File: src/rtl/reg_bank_scanner_if.sv
// reg_bank_scanner_if: register-bank read port shared between the bank and the scanner.
interface reg_bank_scanner_if #(
  parameter int ADDR_W = 5,
  parameter int DATA_W = 16
);
  logic [ADDR_W-1:0] rd_addr;
  logic              rd_en;
  logic [DATA_W-1:0] rd_data;
  modport master (output rd_addr, rd_en, input rd_data);
  modport slave  (input rd_addr, rd_en, output rd_data);
endinterface

File: src/rtl/reg_bank_scanner.sv
// reg_bank_scanner: walks the register bank and presents each {addr, value} pair for display.
// Optional SCAN_CHECKSUM_EN adds a running checksum port over the captured values.
module reg_bank_scanner #(
  parameter int NREGS       = 16,
  parameter int ADDR_W      = 5,
  parameter int DATA_W      = 16,
  parameter int RD_LAT      = 1,
  parameter int HOLD_CYCLES = 50_000_000
) (
  input  logic              clk,
  input  logic              rst,
  input  logic              start,
  input  logic              auto_mode,
  input  logic              step_n,
  reg_bank_scanner_if.master bank,
  output logic              busy,
  output logic              done,
  output logic [ADDR_W-1:0] disp_addr,
  output logic [DATA_W-1:0] disp_data,
  output logic              disp_valid
`ifdef SCAN_CHECKSUM_EN
  ,
  output logic [DATA_W-1:0] checksum
`endif
);
  typedef enum logic [2:0] {IDLE, ADDR, WAIT, CAPTURE, HOLD, DONE} state_t;
  state_t state, state_n;
  logic [ADDR_W-1:0] idx, idx_n, rd_addr_q;
  logic [7:0] wait_cnt;
  logic [31:0] hold_cnt;
  logic [2:0] key_s;
  logic step_pulse, hold_done, hold_exit, last;
  assign step_pulse = key_s[2] & ~key_s[1];
  assign last       = idx == ADDR_W'(NREGS - 1);
  assign hold_done  = hold_cnt == 32'(HOLD_CYCLES - 1);
  assign hold_exit  = auto_mode ? hold_done : step_pulse;
  assign busy       = state inside {ADDR, WAIT, CAPTURE, HOLD};
  assign done       = state == DONE;
  assign bank.rd_en   = state == ADDR;
  assign bank.rd_addr = rd_addr_q;
  always_comb begin
    state_n = state;
    idx_n   = idx;
    case (state)
      IDLE:    if (start) begin state_n = ADDR; idx_n = '0; end
      ADDR:    state_n = RD_LAT == 0 ? CAPTURE : WAIT;
      WAIT:    state_n = wait_cnt == 8'(RD_LAT - 1) ? CAPTURE : WAIT;
      CAPTURE: state_n = HOLD;
      HOLD:    if (hold_exit) begin state_n = last ? DONE : ADDR; idx_n = last ? idx : idx + ADDR_W'(1); end
      default: state_n = IDLE;
    endcase
  end
  // disp_* load on the edge entering CAPTURE, when rd_data is valid for the current address
  always_ff @(posedge clk) begin
    if (rst) begin
      state      <= IDLE;
      idx        <= '0;
      rd_addr_q  <= '0;
      wait_cnt   <= '0;
      hold_cnt   <= '0;
      key_s      <= 3'b111;
      disp_addr  <= '0;
      disp_data  <= '0;
      disp_valid <= 1'b0;
    end else begin
      state    <= state_n;
      idx      <= idx_n;
      key_s    <= {key_s[1:0], step_n};
      wait_cnt <= state == WAIT ? wait_cnt + 8'd1 : 8'd0;
      hold_cnt <= state == HOLD ? (hold_done ? hold_cnt : hold_cnt + 32'd1) : 32'd0;
      if (state_n == ADDR) rd_addr_q <= idx_n;
      if (state == IDLE && start) disp_valid <= 1'b0;
      if (state_n == CAPTURE) begin
        disp_addr  <= idx;
        disp_data  <= bank.rd_data;
        disp_valid <= 1'b1;
      end
    end
  end
`ifdef SCAN_CHECKSUM_EN
  always_ff @(posedge clk) begin
    if (rst || (state == IDLE && start)) checksum <= '0;
    else if (state_n == CAPTURE) checksum <= checksum + bank.rd_data;
  end
`endif
endmodule
File: src/flat_wrapper.sv
// flat-port wrapper written by rule: the top's interface ports become plain ports
module reg_bank_scanner_flat 
#(
  parameter int NREGS       = 16,
  parameter int ADDR_W      = 5,
  parameter int DATA_W      = 16,
  parameter int RD_LAT      = 1,
  parameter int HOLD_CYCLES = 50_000_000
)
  (clk, rst, start, auto_mode, step_n, busy, done, disp_addr, disp_data, disp_valid, bank_rd_addr, bank_rd_en, bank_rd_data);
  reg_bank_scanner_if #(.ADDR_W(ADDR_W), .DATA_W(DATA_W)) bank_i ();
  input  logic clk;
  input  logic rst;
  input  logic start;
  input  logic auto_mode;
  input  logic step_n;
  output logic busy;
  output logic done;
  output logic [ADDR_W-1:0] disp_addr;
  output logic [DATA_W-1:0] disp_data;
  output logic disp_valid;
  output wire logic [$bits(bank_i.rd_addr)-1:0] bank_rd_addr;
  output wire logic [$bits(bank_i.rd_en)-1:0] bank_rd_en;
  input wire logic [$bits(bank_i.rd_data)-1:0] bank_rd_data;
  assign bank_rd_addr = bank_i.rd_addr;
  assign bank_rd_en = bank_i.rd_en;
  assign bank_i.rd_data = bank_rd_data;
  reg_bank_scanner #(.NREGS(NREGS), .ADDR_W(ADDR_W), .DATA_W(DATA_W), .RD_LAT(RD_LAT), .HOLD_CYCLES(HOLD_CYCLES)) u_core (.clk(clk), .rst(rst), .start(start), .auto_mode(auto_mode), .step_n(step_n), .bank(bank_i), .busy(busy), .done(done), .disp_addr(disp_addr), .disp_data(disp_data), .disp_valid(disp_valid));
endmodule
File: config.mk
export PLATFORM = ihp-sg13g2
export DESIGN_NAME = reg_bank_scanner_flat
export DESIGN_NICKNAME = d
export VERILOG_FILES = /design/src/rtl/reg_bank_scanner_if.sv /design/src/rtl/reg_bank_scanner.sv /design/src/flat_wrapper.sv
export SDC_FILE = /design/constraint.sdc
export NUM_CORES = 1
export LEC_CHECK = 0
export BUFFER_PORTS_ARGS = -buffer_cell sg13g2_buf_2
export CAP_MARGIN = 10
export CORE_UTILIZATION = 36
export CTS_BUF_LIST = sg13g2_buf_4
export DETAILED_ROUTE_END_ITERATION = 7
export MAX_ROUTING_LAYER = Metal4
export PLACE_DENSITY_LB_ADDON = 0.1
export SLEW_MARGIN = 30
export SYNTH_ARGS = -nofsm -noshare
export SYNTH_HDL_FRONTEND = slang
export SYNTH_SLANG_ARGS = --single-unit
File: constraint.sdc
create_clock -name clk -period 1.8 [get_ports clk]
set_clock_uncertainty 0.05 [all_clocks]
set_input_delay 0 -clock clk [delete_from_list [all_inputs] [get_ports clk]]
set_output_delay 0 -clock clk [all_outputs]
set_load 0.005 [all_outputs]
**Yosys cells after proc, flatten, opt, wreduce, memory -nomap -nowiden**

Cells that the tools add are included.

- $add $sub $neg: 3
- Eq/ne operators: 9
- Muxes and demuxes: 12
- Bitwise gates (word level): 4
- Reductions and logical operators: 7

Operator list:

| operator | number |
|---|---|
| $add 32x1->32 const B | 1 |
| $eq 32x26->1 const B | 1 |
| $mux 5 | 3 |
| $pmux 3 s5 | 1 |
| $pmux 5 s2 | 1 |
| $eq 3x2->1 const B | 3 |
| $mux 3 | 3 |
| $add 8x1->8 const B | 1 |
| $logic_not 8->1 | 1 |
| $eq 3x1->1 const B | 2 |
| $eq 3x3->1 const B | 2 |
| $add 5x1->5 const B | 1 |
| $eq 5x4->1 const B | 1 |
| $mux 1 | 4 |
| $reduce_bool 4->1 | 1 |
| $reduce_or 2->1 | 2 |
| $logic_not 3->1 | 1 |
| $not 1->1 | 3 |
| $reduce_bool 2->1 | 1 |
| $and 1x1->1 | 1 |
| $logic_and 1x1->1 | 1 |

- Flip-flop bits (word level): 78
- Input bits: 21
- Output and inout bits: 30
- Word-level logic and storage cells: 44

**Longest topological paths before layout**

Gate-level depths: netlist of run 1.

- Depth in word-level cells: 7
- Gate-level depth with buffers: 7
- Gate-level depth less buffers: 6

**Worst setup path before layout of run 1**

Ideal clock, no wire load.

- Path kind: register to register
- From: register u_core.hold_cnt[1]
- To: register u_core.rd_addr_q[2] (netlist: u_core.bank.rd_addr[2])
- Setup time: 139 ps
- Arrival: 1,272 ps
- Data required time: 1,611 ps
- Slack: 340 ps
- Cell stages (with the launch flop): 8
- Buffers on the path: 1
- Period minus slack after synthesis: 1,460 ps
- Cell sequence: dfrbpq_1 and4_2 and4_1 nand4_1 buf_4 o21ai_1 a221oi_1 a221oi_1

- Longest elaborated chain between the ends: 5
- Elaborated cells on any way between the ends: 7
- Those cells by class: 2 x eq/ne; 5 x mux

RTL lines:

| what | line | text |
|---|---|---|
| start: declaration | reg_bank_scanner.sv:30 | `logic [31:0] hold_cnt;` |
| start signal: assignment | reg_bank_scanner.sv:70 | `hold_cnt <= state == HOLD ? (hold_done ? hold_cnt : hold_cnt + 32'd1) : 32'd0;` |
| $eq 32x26->1 (*) | reg_bank_scanner.sv:35 | `assign hold_done = hold_cnt == 32'(HOLD_CYCLES - 1);` |
| $mux 1 (*) | reg_bank_scanner.sv:36 | `assign hold_exit = auto_mode ? hold_done : step_pulse;` |
| $mux 3 | reg_bank_scanner.sv:49 | `HOLD: if (hold_exit) begin state_n = last ? DONE : ADDR; idx_n = last ? idx : idx + ADDR_W'(1); end` |
| $pmux 3 s5 | reg_bank_scanner.sv:44 | `case (state)` |
| $eq 3x1->1 | reg_bank_scanner.sv:71 | `if (state_n == ADDR) rd_addr_q <= idx_n;` |
| end signal: assignment | reg_bank_scanner.sv:71 |  |
| end: declaration | reg_bank_scanner.sv:28 | `logic [ADDR_W-1:0] idx, idx_n, rd_addr_q;` |

Mark *: on every way between the ends. The rest lies on a longest branch, timed or not.
A chain may end at the register's enable or synchronous reset.

**Final worst setup path of run 1**

- From: register u_core.hold_cnt[1]
- To: register u_core.hold_cnt[25]

- Longest elaborated chain between the ends: 1
- Elaborated cells on any way between the ends: 2
- Those cells by class: 1 x add/sub; 1 x eq/ne

RTL lines:

| what | line |
|---|---|
| $add 32x1->32 / $eq 32x26->1 (equally long branches) | reg_bank_scanner.sv:70, reg_bank_scanner.sv:35 |

Parallel ways exist; a longest one is shown, timed or not.

==> metrics.yaml, run 1 <==
outcome: "complete, but fails checks"
violations: "max-fanout violations"
firstDrtPassIters: 4
syn_area_mm2: 0.00686
final_nets: 594
fin_crit_sh_pct: 89.8
clock_latency_ps: 290
avgViaCountPerCell: 5.40
port_buffers: 50
antenna_found_initial: 0
cp-start-kind: "flip-flop"
die_width_um: 173
postSynthAreaPerCell_um2: 17.2
synth.distinct_cells: 30
grt_usage_pct: 7.81
die_h_um: 173
h-tree-depth: 4
p_leak_nw: 660
crit_path_max_fanout: 7
pwr_density_cell_mw_per_mm2: 400
gp_congestion: 0.594
n_antenna_cell: 0
wl_metal2_mm: 6.19
nFillCells: 1171
hpwl_mm: 9.13
vias: 3092
hold_path.class: "primary input to flip-flop"
yosysSeqAreaShare_pct: 55.7
grt-ovfl-total: 0
drive_above_1_share_pct: 13.3
min_period_ps: 1620
drc: 0
fmax_mhz: 618
worstPathRequired_ps: 1920
timing.rr.end: "u_core.hold_cnt[25]"
cts.path.max_buffers: 2
whs_ps: 39.4
cts-root-buf: "buf_4"
clkTransAtPathRegs_ps: 40
setup_viol: 0
die_area_mm2: 0.0299
core_area_mm2: 0.0187
cp-end-kind: "flip-flop"
synth_flop_cell: "dfrbpq_1"
hold_depth: 4
ant_nets: 0
tritoncts: "done"
clock-sinks: 78
grt_max_degree: 17
maxCapViolCount: 0
grt_pass1_vias: 3175
wl_metal4_um: 178
tightestPinTransition_ps: 409
hold_end: "u_core.idx[4]"
tns_ps: 0
grt_pass1_wl_mm: 19.6
final_hold_viol_count: 0
r2r-start: "u_core.hold_cnt[1]"
start_util_pct: 36.6
drv_fanout: 1
avgRoutedWirePerCell_um: 20.9
ys_ff_latch: 78
slew_violations: 0
wirelength_mm: 12.0
slew_headroom_pct: 83.7
rows: 36
final_cell_mix: "dfrbpq_1, tiehi, nand2_1"
cts_buffers: 17
reg2reg_depth: 7
drt_iter0_markers: 132
regToRegSetupSlack_ps: 180
cts_resized: 0
tap_cells: 0
area_delta_synth_final_pct: 24.1
synthCells: 398
ys.warnings.count: 1
wl_metal3_mm: 5.61
path_class: "flip-flop to flip-flop"
rsz0062_at_grt: "false"
peakVddDrop_v: 0.00416
place_inst: 535
crit_arrival_ps: 1740
boundaryPins: 51
layout.cells.non_filler: 573
worstHoldStart: "start"
-- layer usage --
metal	GRT usage, %	vias up	part of all wire, %
Metal1	-	1692	-
Metal2	13.6	1371	52
Metal3	9.39	29	47
Metal4	0	0	1.5
Metal5	-	-	0
-- report_power, final --
group | total, mW | internal [mW] | switching [mW]
sequential | 2.42 | 2.40 | 0.0194
combinational | 0.251 | 0.111 | 0.140
clock | 0.739 | 0.347 | 0.392
total | 3.41 | 2.86 | 0.552
-- cell type report --
class	instances	area, µm²	share of cell area (%)
Inverter	9	49.0	0.575
Timing Repair Buffer	96	971	11.4
Clock buffer	17	247	2.90
Multi-Input combinational cell	293	2850	33.5
Clock inverter	2	10.9	0.128
Sequential cell	78	3820	44.9
Tie cell	78	566	6.65
-- sequential cells by signal, indices dropped and copies added, names as in the netlist --
name	cells
u_core.bank.rd_addr	5
u_core.disp_addr	5
u_core.disp_data	16
u_core.disp_valid	1
u_core.hold_cnt	32
u_core.idx	5
u_core.key_s	3
u_core.state	3
u_core.wait_cnt	8
-- worst max-delay path, stage by stage (launching register included) --
cell and delay, ps:
dfrbpq_1 220, and4_2 220, nand4_1 190, buf_2 170
nor4_2 270, nand4_1 190, xor2_1 130, nor2_1 60
-- synthesized netlist by cell type (3+ instances only) --
cell	instances	area [µm²]
nand3_1	13	118
nor3_1	14	127
and2_1	4	36.3
xnor2_1	11	160
a221oi_1	5	72.6
and4_1	4	58.1
a22oi_1	3	32.5
o21ai_1	10	90.7
nor2b_1	4	36.3
nor4_1	5	54.4
and3_1	5	63.5
nand2b_1	9	81.6
nor4_2	4	87.1
nand2_1	68	494
buf_1	16	116
inv_1	9	49.0
mux2_1	3	54.4
nor2_1	46	334
or2_1	7	63.5
a21oi_1	36	327
nand4_1	12	131
dfrbpq_1	78	3820
xor2_1	24	348
-- timing repair --
action | in CTS | in global routing
setup buffers | 0 | 0
hold buffers | 19 | 0
hold endpoints to repair | 24 | 0
-- cell families after synthesis --
group / Yosys count / share of synthesized area (%)
simple gates: 200 / 25.6
buf+inv: 26 / 2.62
other cells: 1 / 0.106
mux: 3 / 0.793
flops: 78 / 55.7
xor+xnor: 35 / 7.41
compound gates: 55 / 7.80
-- worst max-delay path by stage --
stage,cells after the start,to,startpoint
2_1_floorplan,7,u_core.bank.rd_addr[2],u_core.hold_cnt[1]
3_3_place_gp,7,u_core.hold_cnt[25],u_core.hold_cnt[1]
3_5_place_dp,7,u_core.hold_cnt[25],u_core.hold_cnt[1]
4_1_cts,7,u_core.hold_cnt[25],u_core.hold_cnt[1]
5_1_grt,7,u_core.hold_cnt[31],u_core.hold_cnt[1]
6_report,7,u_core.hold_cnt[25],u_core.hold_cnt[1]
-- through the flow --
| stage | total power [mW] | cell area (µm²) | utilization, % | setup slack [ps] |
|---|---|---|---|---|
| global route | 3.54 | 8520 | 45.4 | 16.9 |
| finish | 3.41 | 8520 | 45.4 | 183 |
| detailed placement | 2.68 | 7950 | 42.4 | 178 |
| global placement | 2.67 | 7950 | 42.4 | 201 |
| floorplan | 2.58 | 7420 | - | 340 |
| CTS | 3.44 | 8520 | 45.4 | 159 |
Note: power is estimated with default switching activity, not from simulation.
==> run 2, diff against run 1 <==
--- a/config.mk
+++ b/config.mk
@@ -10,7 +10,7 @@
 export CORE_UTILIZATION = 36
 export CTS_BUF_LIST = sg13g2_buf_4
 export DETAILED_ROUTE_END_ITERATION = 7
-export MAX_ROUTING_LAYER = Metal4
+export GPL_ROUTABILITY_DRIVEN = 1
 export PLACE_DENSITY_LB_ADDON = 0.1
 export SLEW_MARGIN = 30
 export SYNTH_ARGS = -nofsm -noshare
==> metrics.yaml, run 2 (synthesis results as in run 1) <==
grtUsagemetal3_pct: 9.44  # +0.057 points
boundaryPins: 51  # unchanged
cts_setup_buffers: 0  # unchanged
min_period_ps: 1620  # +2.93 ps
avgViaCountPerCell: 5.38  # -0.39%
cp-start-kind: "flip-flop"
top_usage_layer: "Metal2"
tritoncts: "done"
final_cell_mix: "dfrbpq_1, tiehi, nand2_1"
pwr_density_cell_mw_per_mm2: 400  # -0.11%
cts-root-buf: "buf_4"
r2r-start: "u_core.hold_cnt[1]"
crit_arrival_ps: 1740  # about the same
tap_cells: 0  # unchanged
grt_max_degree: 17  # unchanged
critPathBufInv: 1  # unchanged
ant_nets: 0  # unchanged
largest_reg_flops: 32  # unchanged
tns_ps: 0  # unchanged
rsz0062_at_grt: "false"
clock_latency_ps: 290  # about the same
die_area_mm2: 0.0299  # unchanged
grt_pass1_vias: 3153  # -0.69%
drive_above_1_share_pct: 13.3  # unchanged
metal2_usage_pct: 13.5  # -0.090 points
setup_viol: 0  # unchanged
drt_iter0_markers: 125  # -5.3%
antenna_found_initial: 0  # unchanged
worstPathRequired_ps: 1920  # about the same
final_hold_viol_count: 0  # unchanged
clock-sinks: 78  # unchanged
fmax_mhz: 617  # -0.18%
clkTransAtPathRegs_ps: 50  # about the same
start_util_pct: 36.6  # unchanged
path_class: "flip-flop to flip-flop"
gp_congestion: 0.482  # -19%
vias: 3080  # -0.39%
area_delta_synth_final_pct: 24.1  # unchanged
crit_path_max_fanout: 7  # unchanged
largestRegisters: "u_core.hold_cnt: 32 flops, u_core.disp_data: 16 flops, u_core.wait_cnt: 8 flops"
grt_pass1_wl_mm: 19.5  # -0.33%
timing.rr.end: "u_core.hold_cnt[31]"
regToRegSetupSlack_ps: 180  # about the same
final_nets: 594  # unchanged
critical_path.most_common_cell: "nand4_1"
p_leak_nw: 660  # unchanged
critical_path.slowest_cell: "nor4_2"
maxCapViolCount: 0  # unchanged
drv_fanout: 1  # unchanged
die_h_um: 173  # unchanged
crit_chain: "and4_2 > nand4_1 > buf_2 > nor4_2 > nand4_1 > xor2_1 > nor2_1"
cts_buffers: 17  # unchanged
grt_util_metal4_pct: 0  # unchanged
cp-end-kind: "flip-flop"
die_width_um: 173  # unchanged
hold_path.class: "primary input to flip-flop"
tightestPinTransition_ps: 402  # -6.39 ps
grt-ovfl-total: 0  # unchanged
hold_end: "u_core.idx[4]"
avgRoutedWirePerCell_um: 20.8  # -0.44%
outcome: "complete, but fails checks"
cts_resized: 0  # unchanged
h-tree-depth: 4  # unchanged
core_area_mm2: 0.0187  # unchanged
whs_ps: 33.3  # -6.06 ps
hold_buffers: 19  # unchanged
n_antenna_cell: 0  # unchanged
dpl-instance-area_mm2: 0.00795  # unchanged
drc: 0  # unchanged
wirelength_mm: 11.9  # -0.44%
slowest_delay_ps: 280  # about the same
worstHoldStart: "start"
finalInstanceArea_mm2: 0.00852  # unchanged
crit_family: "simple AND/OR/NAND/NOR gates"
cts.path.max_buffers: 2  # unchanged
firstDrtPassIters: 4  # unchanged
largest-register: "u_core.hold_cnt"
port_buffers: 50  # unchanged
hold_depth: 4  # unchanged
slew_headroom_pct: 84.0  # +0.25 points
rows: 36  # unchanged
violations: "max-fanout violations"
hpwl_mm: 9.13  # unchanged
grt_usage_pct: 5.62  # -2.2 points
slew_violations: 0  # unchanged
peakVddDrop_v: 0.00415  # -0.14%
fin_crit_sh_pct: 90.0  # +0.16 points
reg2reg_depth: 7  # unchanged
run 2: cell counts in the layout (fill, tap and decap cells not counted):
Identical to the previous run, type by type.
run 2: through the flow:
stage	setup slack [ps]	power, mW	util, %	instances
6_report	180	3.41	45.4	573
3_5_place_dp	178	2.68	42.4	535
4_1_cts	159	3.44	45.4	573
5_1_grt	16.4	3.54	45.4	573
2_1_floorplan	340	2.58	-	475
3_3_place_gp	201	2.67	42.4	535
run 2: area by class of cell:
cell class | instances | area, µm²
Clock inverter | 2 | 10.9
Clock buffer | 17 | 247
Tie cell | 78 | 566
Fill cell | 1171 | 10200
Timing Repair Buffer | 96 | 971
Inverter | 9 | 49.0
Sequential cell | 78 | 3820
Multi-Input combinational cell | 293 | 2850
run 2: worst max path at each step:
| stage | start | endpoint | depth (start not counted) |
|---|---|---|---|
| after detailed placement | u_core.hold_cnt[1] | u_core.hold_cnt[25] | 7 |
| final | u_core.hold_cnt[1] | u_core.hold_cnt[31] | 7 |
| after CTS | u_core.hold_cnt[1] | u_core.hold_cnt[25] | 7 |
| after global placement | u_core.hold_cnt[1] | u_core.hold_cnt[25] | 7 |
| after floorplan | u_core.hold_cnt[1] | u_core.bank.rd_addr[2] | 7 |
| after global routing | u_core.hold_cnt[1] | u_core.hold_cnt[31] | 7 |
run 2: metal layers:
layer	part of all wire, %	wire length, µm	vias to the layer above
Metal3	47	5600	35
Metal1	-	-	1692
Metal4	1.6	188	0
Metal2	51	6130	1353
Metal5	0	0	-
run 2: power breakdown:
part	total (mW)	switching [mW]	internal (mW)
Combinational	0.250	0.139	0.111
Sequential	2.42	0.0192	2.40
Clock	0.737	0.389	0.347
Total	3.41	0.548	2.86
run 2: worst reg2reg max path, stage delays in order, from the launching register on:
cell	delay, ps
dfrbpq_1	220
and4_2	220
nand4_1	190
buf_2	170
nor4_2	290
nand4_1	190
xor2_1	120
nor2_1	50
==> run 3, diff against run 2 <==
--- a/config.mk
+++ b/config.mk
@@ -5,10 +5,11 @@
 export SDC_FILE = /design/constraint.sdc
 export NUM_CORES = 1
 export LEC_CHECK = 0
-export BUFFER_PORTS_ARGS = -buffer_cell sg13g2_buf_2
+export BUFFER_PORTS_ARGS = -buffer_cell sg13g2_buf_4
 export CAP_MARGIN = 10
 export CORE_UTILIZATION = 36
-export CTS_BUF_LIST = sg13g2_buf_4
+export CTS_BUF_LIST = sg13g2_buf_2 sg13g2_buf_4 sg13g2_buf_8
+export CTS_CLUSTER_SIZE = 6
 export DETAILED_ROUTE_END_ITERATION = 7
 export GPL_ROUTABILITY_DRIVEN = 1
 export PLACE_DENSITY_LB_ADDON = 0.1
==> metrics.yaml, run 3 (synthesis results as in run 1) <==
drive_above_1_share_pct: 13.6  # +0.37 points
slew_headroom_pct: 84.2  # +0.27 points
regToRegSetupSlack_ps: 110  # -70 ps
area_delta_synth_final_pct: 33.1
rsz0062_at_grt: "false"
pwr_density_cell_mw_per_mm2: 421  # +5.3%
grt-ovfl-total: 0  # unchanged
hpwl_mm: 9.15  # +0.24%
drc: 0  # unchanged
largestRegisters: "u_core.hold_cnt: 32 flops, u_core.disp_data: 16 flops, u_core.wait_cnt: 8 flops"
cp-end-kind: "flip-flop"
crit_path_max_fanout: 5  # -2
p_leak_nw: 646  # -2.1%
grt_max_degree: 17  # unchanged
cts.path.max_buffers: 2  # unchanged
avgRoutedWirePerCell_um: 20.7  # -0.54%
final_hold_viol_count: 0  # unchanged
tap_cells: 0  # unchanged
critical_path.slowest_cell: "dlygate4sd3_1"
setup_viol: 0  # unchanged
hold_path.class: "primary input to flip-flop"
setup_ws_ps: 111  # -69.5 ps
r2r-start: "u_core.hold_cnt[12]"
drt_iter0_markers: 195  # +56%
reg2reg_depth: 7  # unchanged
path_class: "flip-flop to flip-flop"
final_nets: 608  # +2.4%
seq_power_share_pct: 63.1  # -7.9 points
largest-register: "u_core.hold_cnt"
post-route-util_pct: 48.7  # +3.3 points
grt_pass1_wl_mm: 20.3  # +3.9%
core_area_mm2: 0.0187  # unchanged
die_h_um: 173  # unchanged
clock-sinks: 78  # unchanged
critical_path.startpoint: "u_core.hold_cnt[12]"
start_util_pct: 36.6  # unchanged
rows: 36  # unchanged
dpl_worst_slack_ps: 118  # -60.1 ps
violations: "max-fanout violations"
fin_crit_sh_pct: 93.8  # +3.9 points
whs_ps: 170  # +137 ps
largest_reg_flops: 32  # unchanged
vias: 3101  # +0.68%
worstPathRequired_ps: 1960  # +40 ps
pwr-share-comb_pct: 7.8  # +0.4 points
peakVddDrop_v: 0.00340  # -18%
hold_depth: 4  # unchanged
min_period_ps: 1690  # +69.5 ps
slowest_delay_ps: 390  # +110 ps
internal_power_mw: 3.23  # +13%
avgViaCountPerCell: 5.28  # -1.7%
die_area_mm2: 0.0299  # unchanged
clkPwrFrac_pct: 29.1  # +7.5 points
gp_congestion: 0.483  # +0.12%
antenna_found_initial: 0  # unchanged
n_antenna_cell: 0  # unchanged
crit_end: "u_core.idx[1]"
total_power_mw: 3.85  # +13%
tns_ps: 0  # unchanged
final_cell_mix: "dfrbpq_1, tiehi, nand2_1"
firstDrtPassIters: 4  # unchanged
clkTransAtPathRegs_ps: 30  # -20 ps
drv_fanout: 1  # unchanged
power.net_switching_mw: 0.612  # +12%
tightestPinTransition_ps: 395  # -6.85 ps
cts_buffers: 17  # unchanged
slew_violations: 0  # unchanged
outcome: "complete, but fails checks"
cts-root-buf: "buf_4"
ant_nets: 0  # unchanged
wirelength_mm: 12.2  # +1.9%
crit_family: "simple AND/OR/NAND/NOR gates"
crit_chain: "and4_2 > and3_2 > and3_1 > buf_1 > a21oi_1 > nor3_1 > dlygate4sd3_1"
p_sw_share_pct: 15.9  # -0.16 points
crit_cells: 7  # unchanged
boundaryPins: 51  # unchanged
clock_latency_ps: 330  # +40 ps
die_width_um: 173  # unchanged
crit_arrival_ps: 1850  # +110 ps
critPathBufInv: 2  # +1
grt_usage_pct: 5.87  # +0.24 points
port_buffers: 50  # unchanged
maxCapViolCount: 0  # unchanged
cp-start-kind: "flip-flop"
timing.rr.end: "u_core.idx[1]"
tritoncts: "done"
grt_pass1_vias: 3236  # +2.6%
h-tree-depth: 4  # unchanged
fmax_mhz: 592  # -4.1%
==> run 3: final cells by class <==
type,instances,area (µm²)
clock buffer,17,392
clock inverter,2,10.9
fill,1116,9610
inverter,9,49.0
multi-input combinational,293,2860
sequential,78,3820
tie,78,566
timing repair buffer,110,1440
==> run 3: timing repair <==
item | CTS | global route
hold buffers | 28 | 0
gates resized for setup | 0 | 2
setup buffers | 0 | 5
hold endpoints to repair | 38 | 0
endpoints found under the setup margin | 0 | 4
==> run 3: power by group through the flow <==
stage          clock (mW)  combinational (mW)  sequential [mW]
2_1_floorplan           0               0.130             2.45
3_3_place_gp            0               0.255             2.45
3_5_place_dp            0               0.256             2.45
4_1_cts              1.17               0.298             2.42
5_1_grt              1.24               0.338             2.43
6_report             1.12               0.301             2.43
==> run 3: layer usage <==
layer	track usage, %	wire [µm]	vias to the layer above
Metal1	-	-	1717
Metal2	14.7	6320	1332
Metal3	9.40	5570	52
Metal4	0	264	0
Metal5	0	0	-
==> run 3: stage by stage <==
stage | instance area [µm²] | instances
floorplan | 7420 | 475
global placement | 8230 | 535
detailed placement | 8230 | 535
CTS | 9090 | 582
global route | 9130 | 587
finish | 9130 | 587
==> run 3: how the worst min path moves through the flow <==
stage / from / endpoint
after floorplan: step_n / u_core.key_s[0]
after global placement: bank_rd_data[12] / u_core.disp_data[12]
after detailed placement: bank_rd_data[2] / u_core.disp_data[2]
after CTS: bank_rd_data[2] / u_core.disp_data[2]
after global routing: bank_rd_data[6] / u_core.disp_data[6]
final: bank_rd_data[3] / u_core.disp_data[3]
==> run 3: tightest hold or removal path: stages <==
cell and delay (ps):
dlygate4sd3_1 360, buf_4 70, nand2_1 30, a21oi_1 50
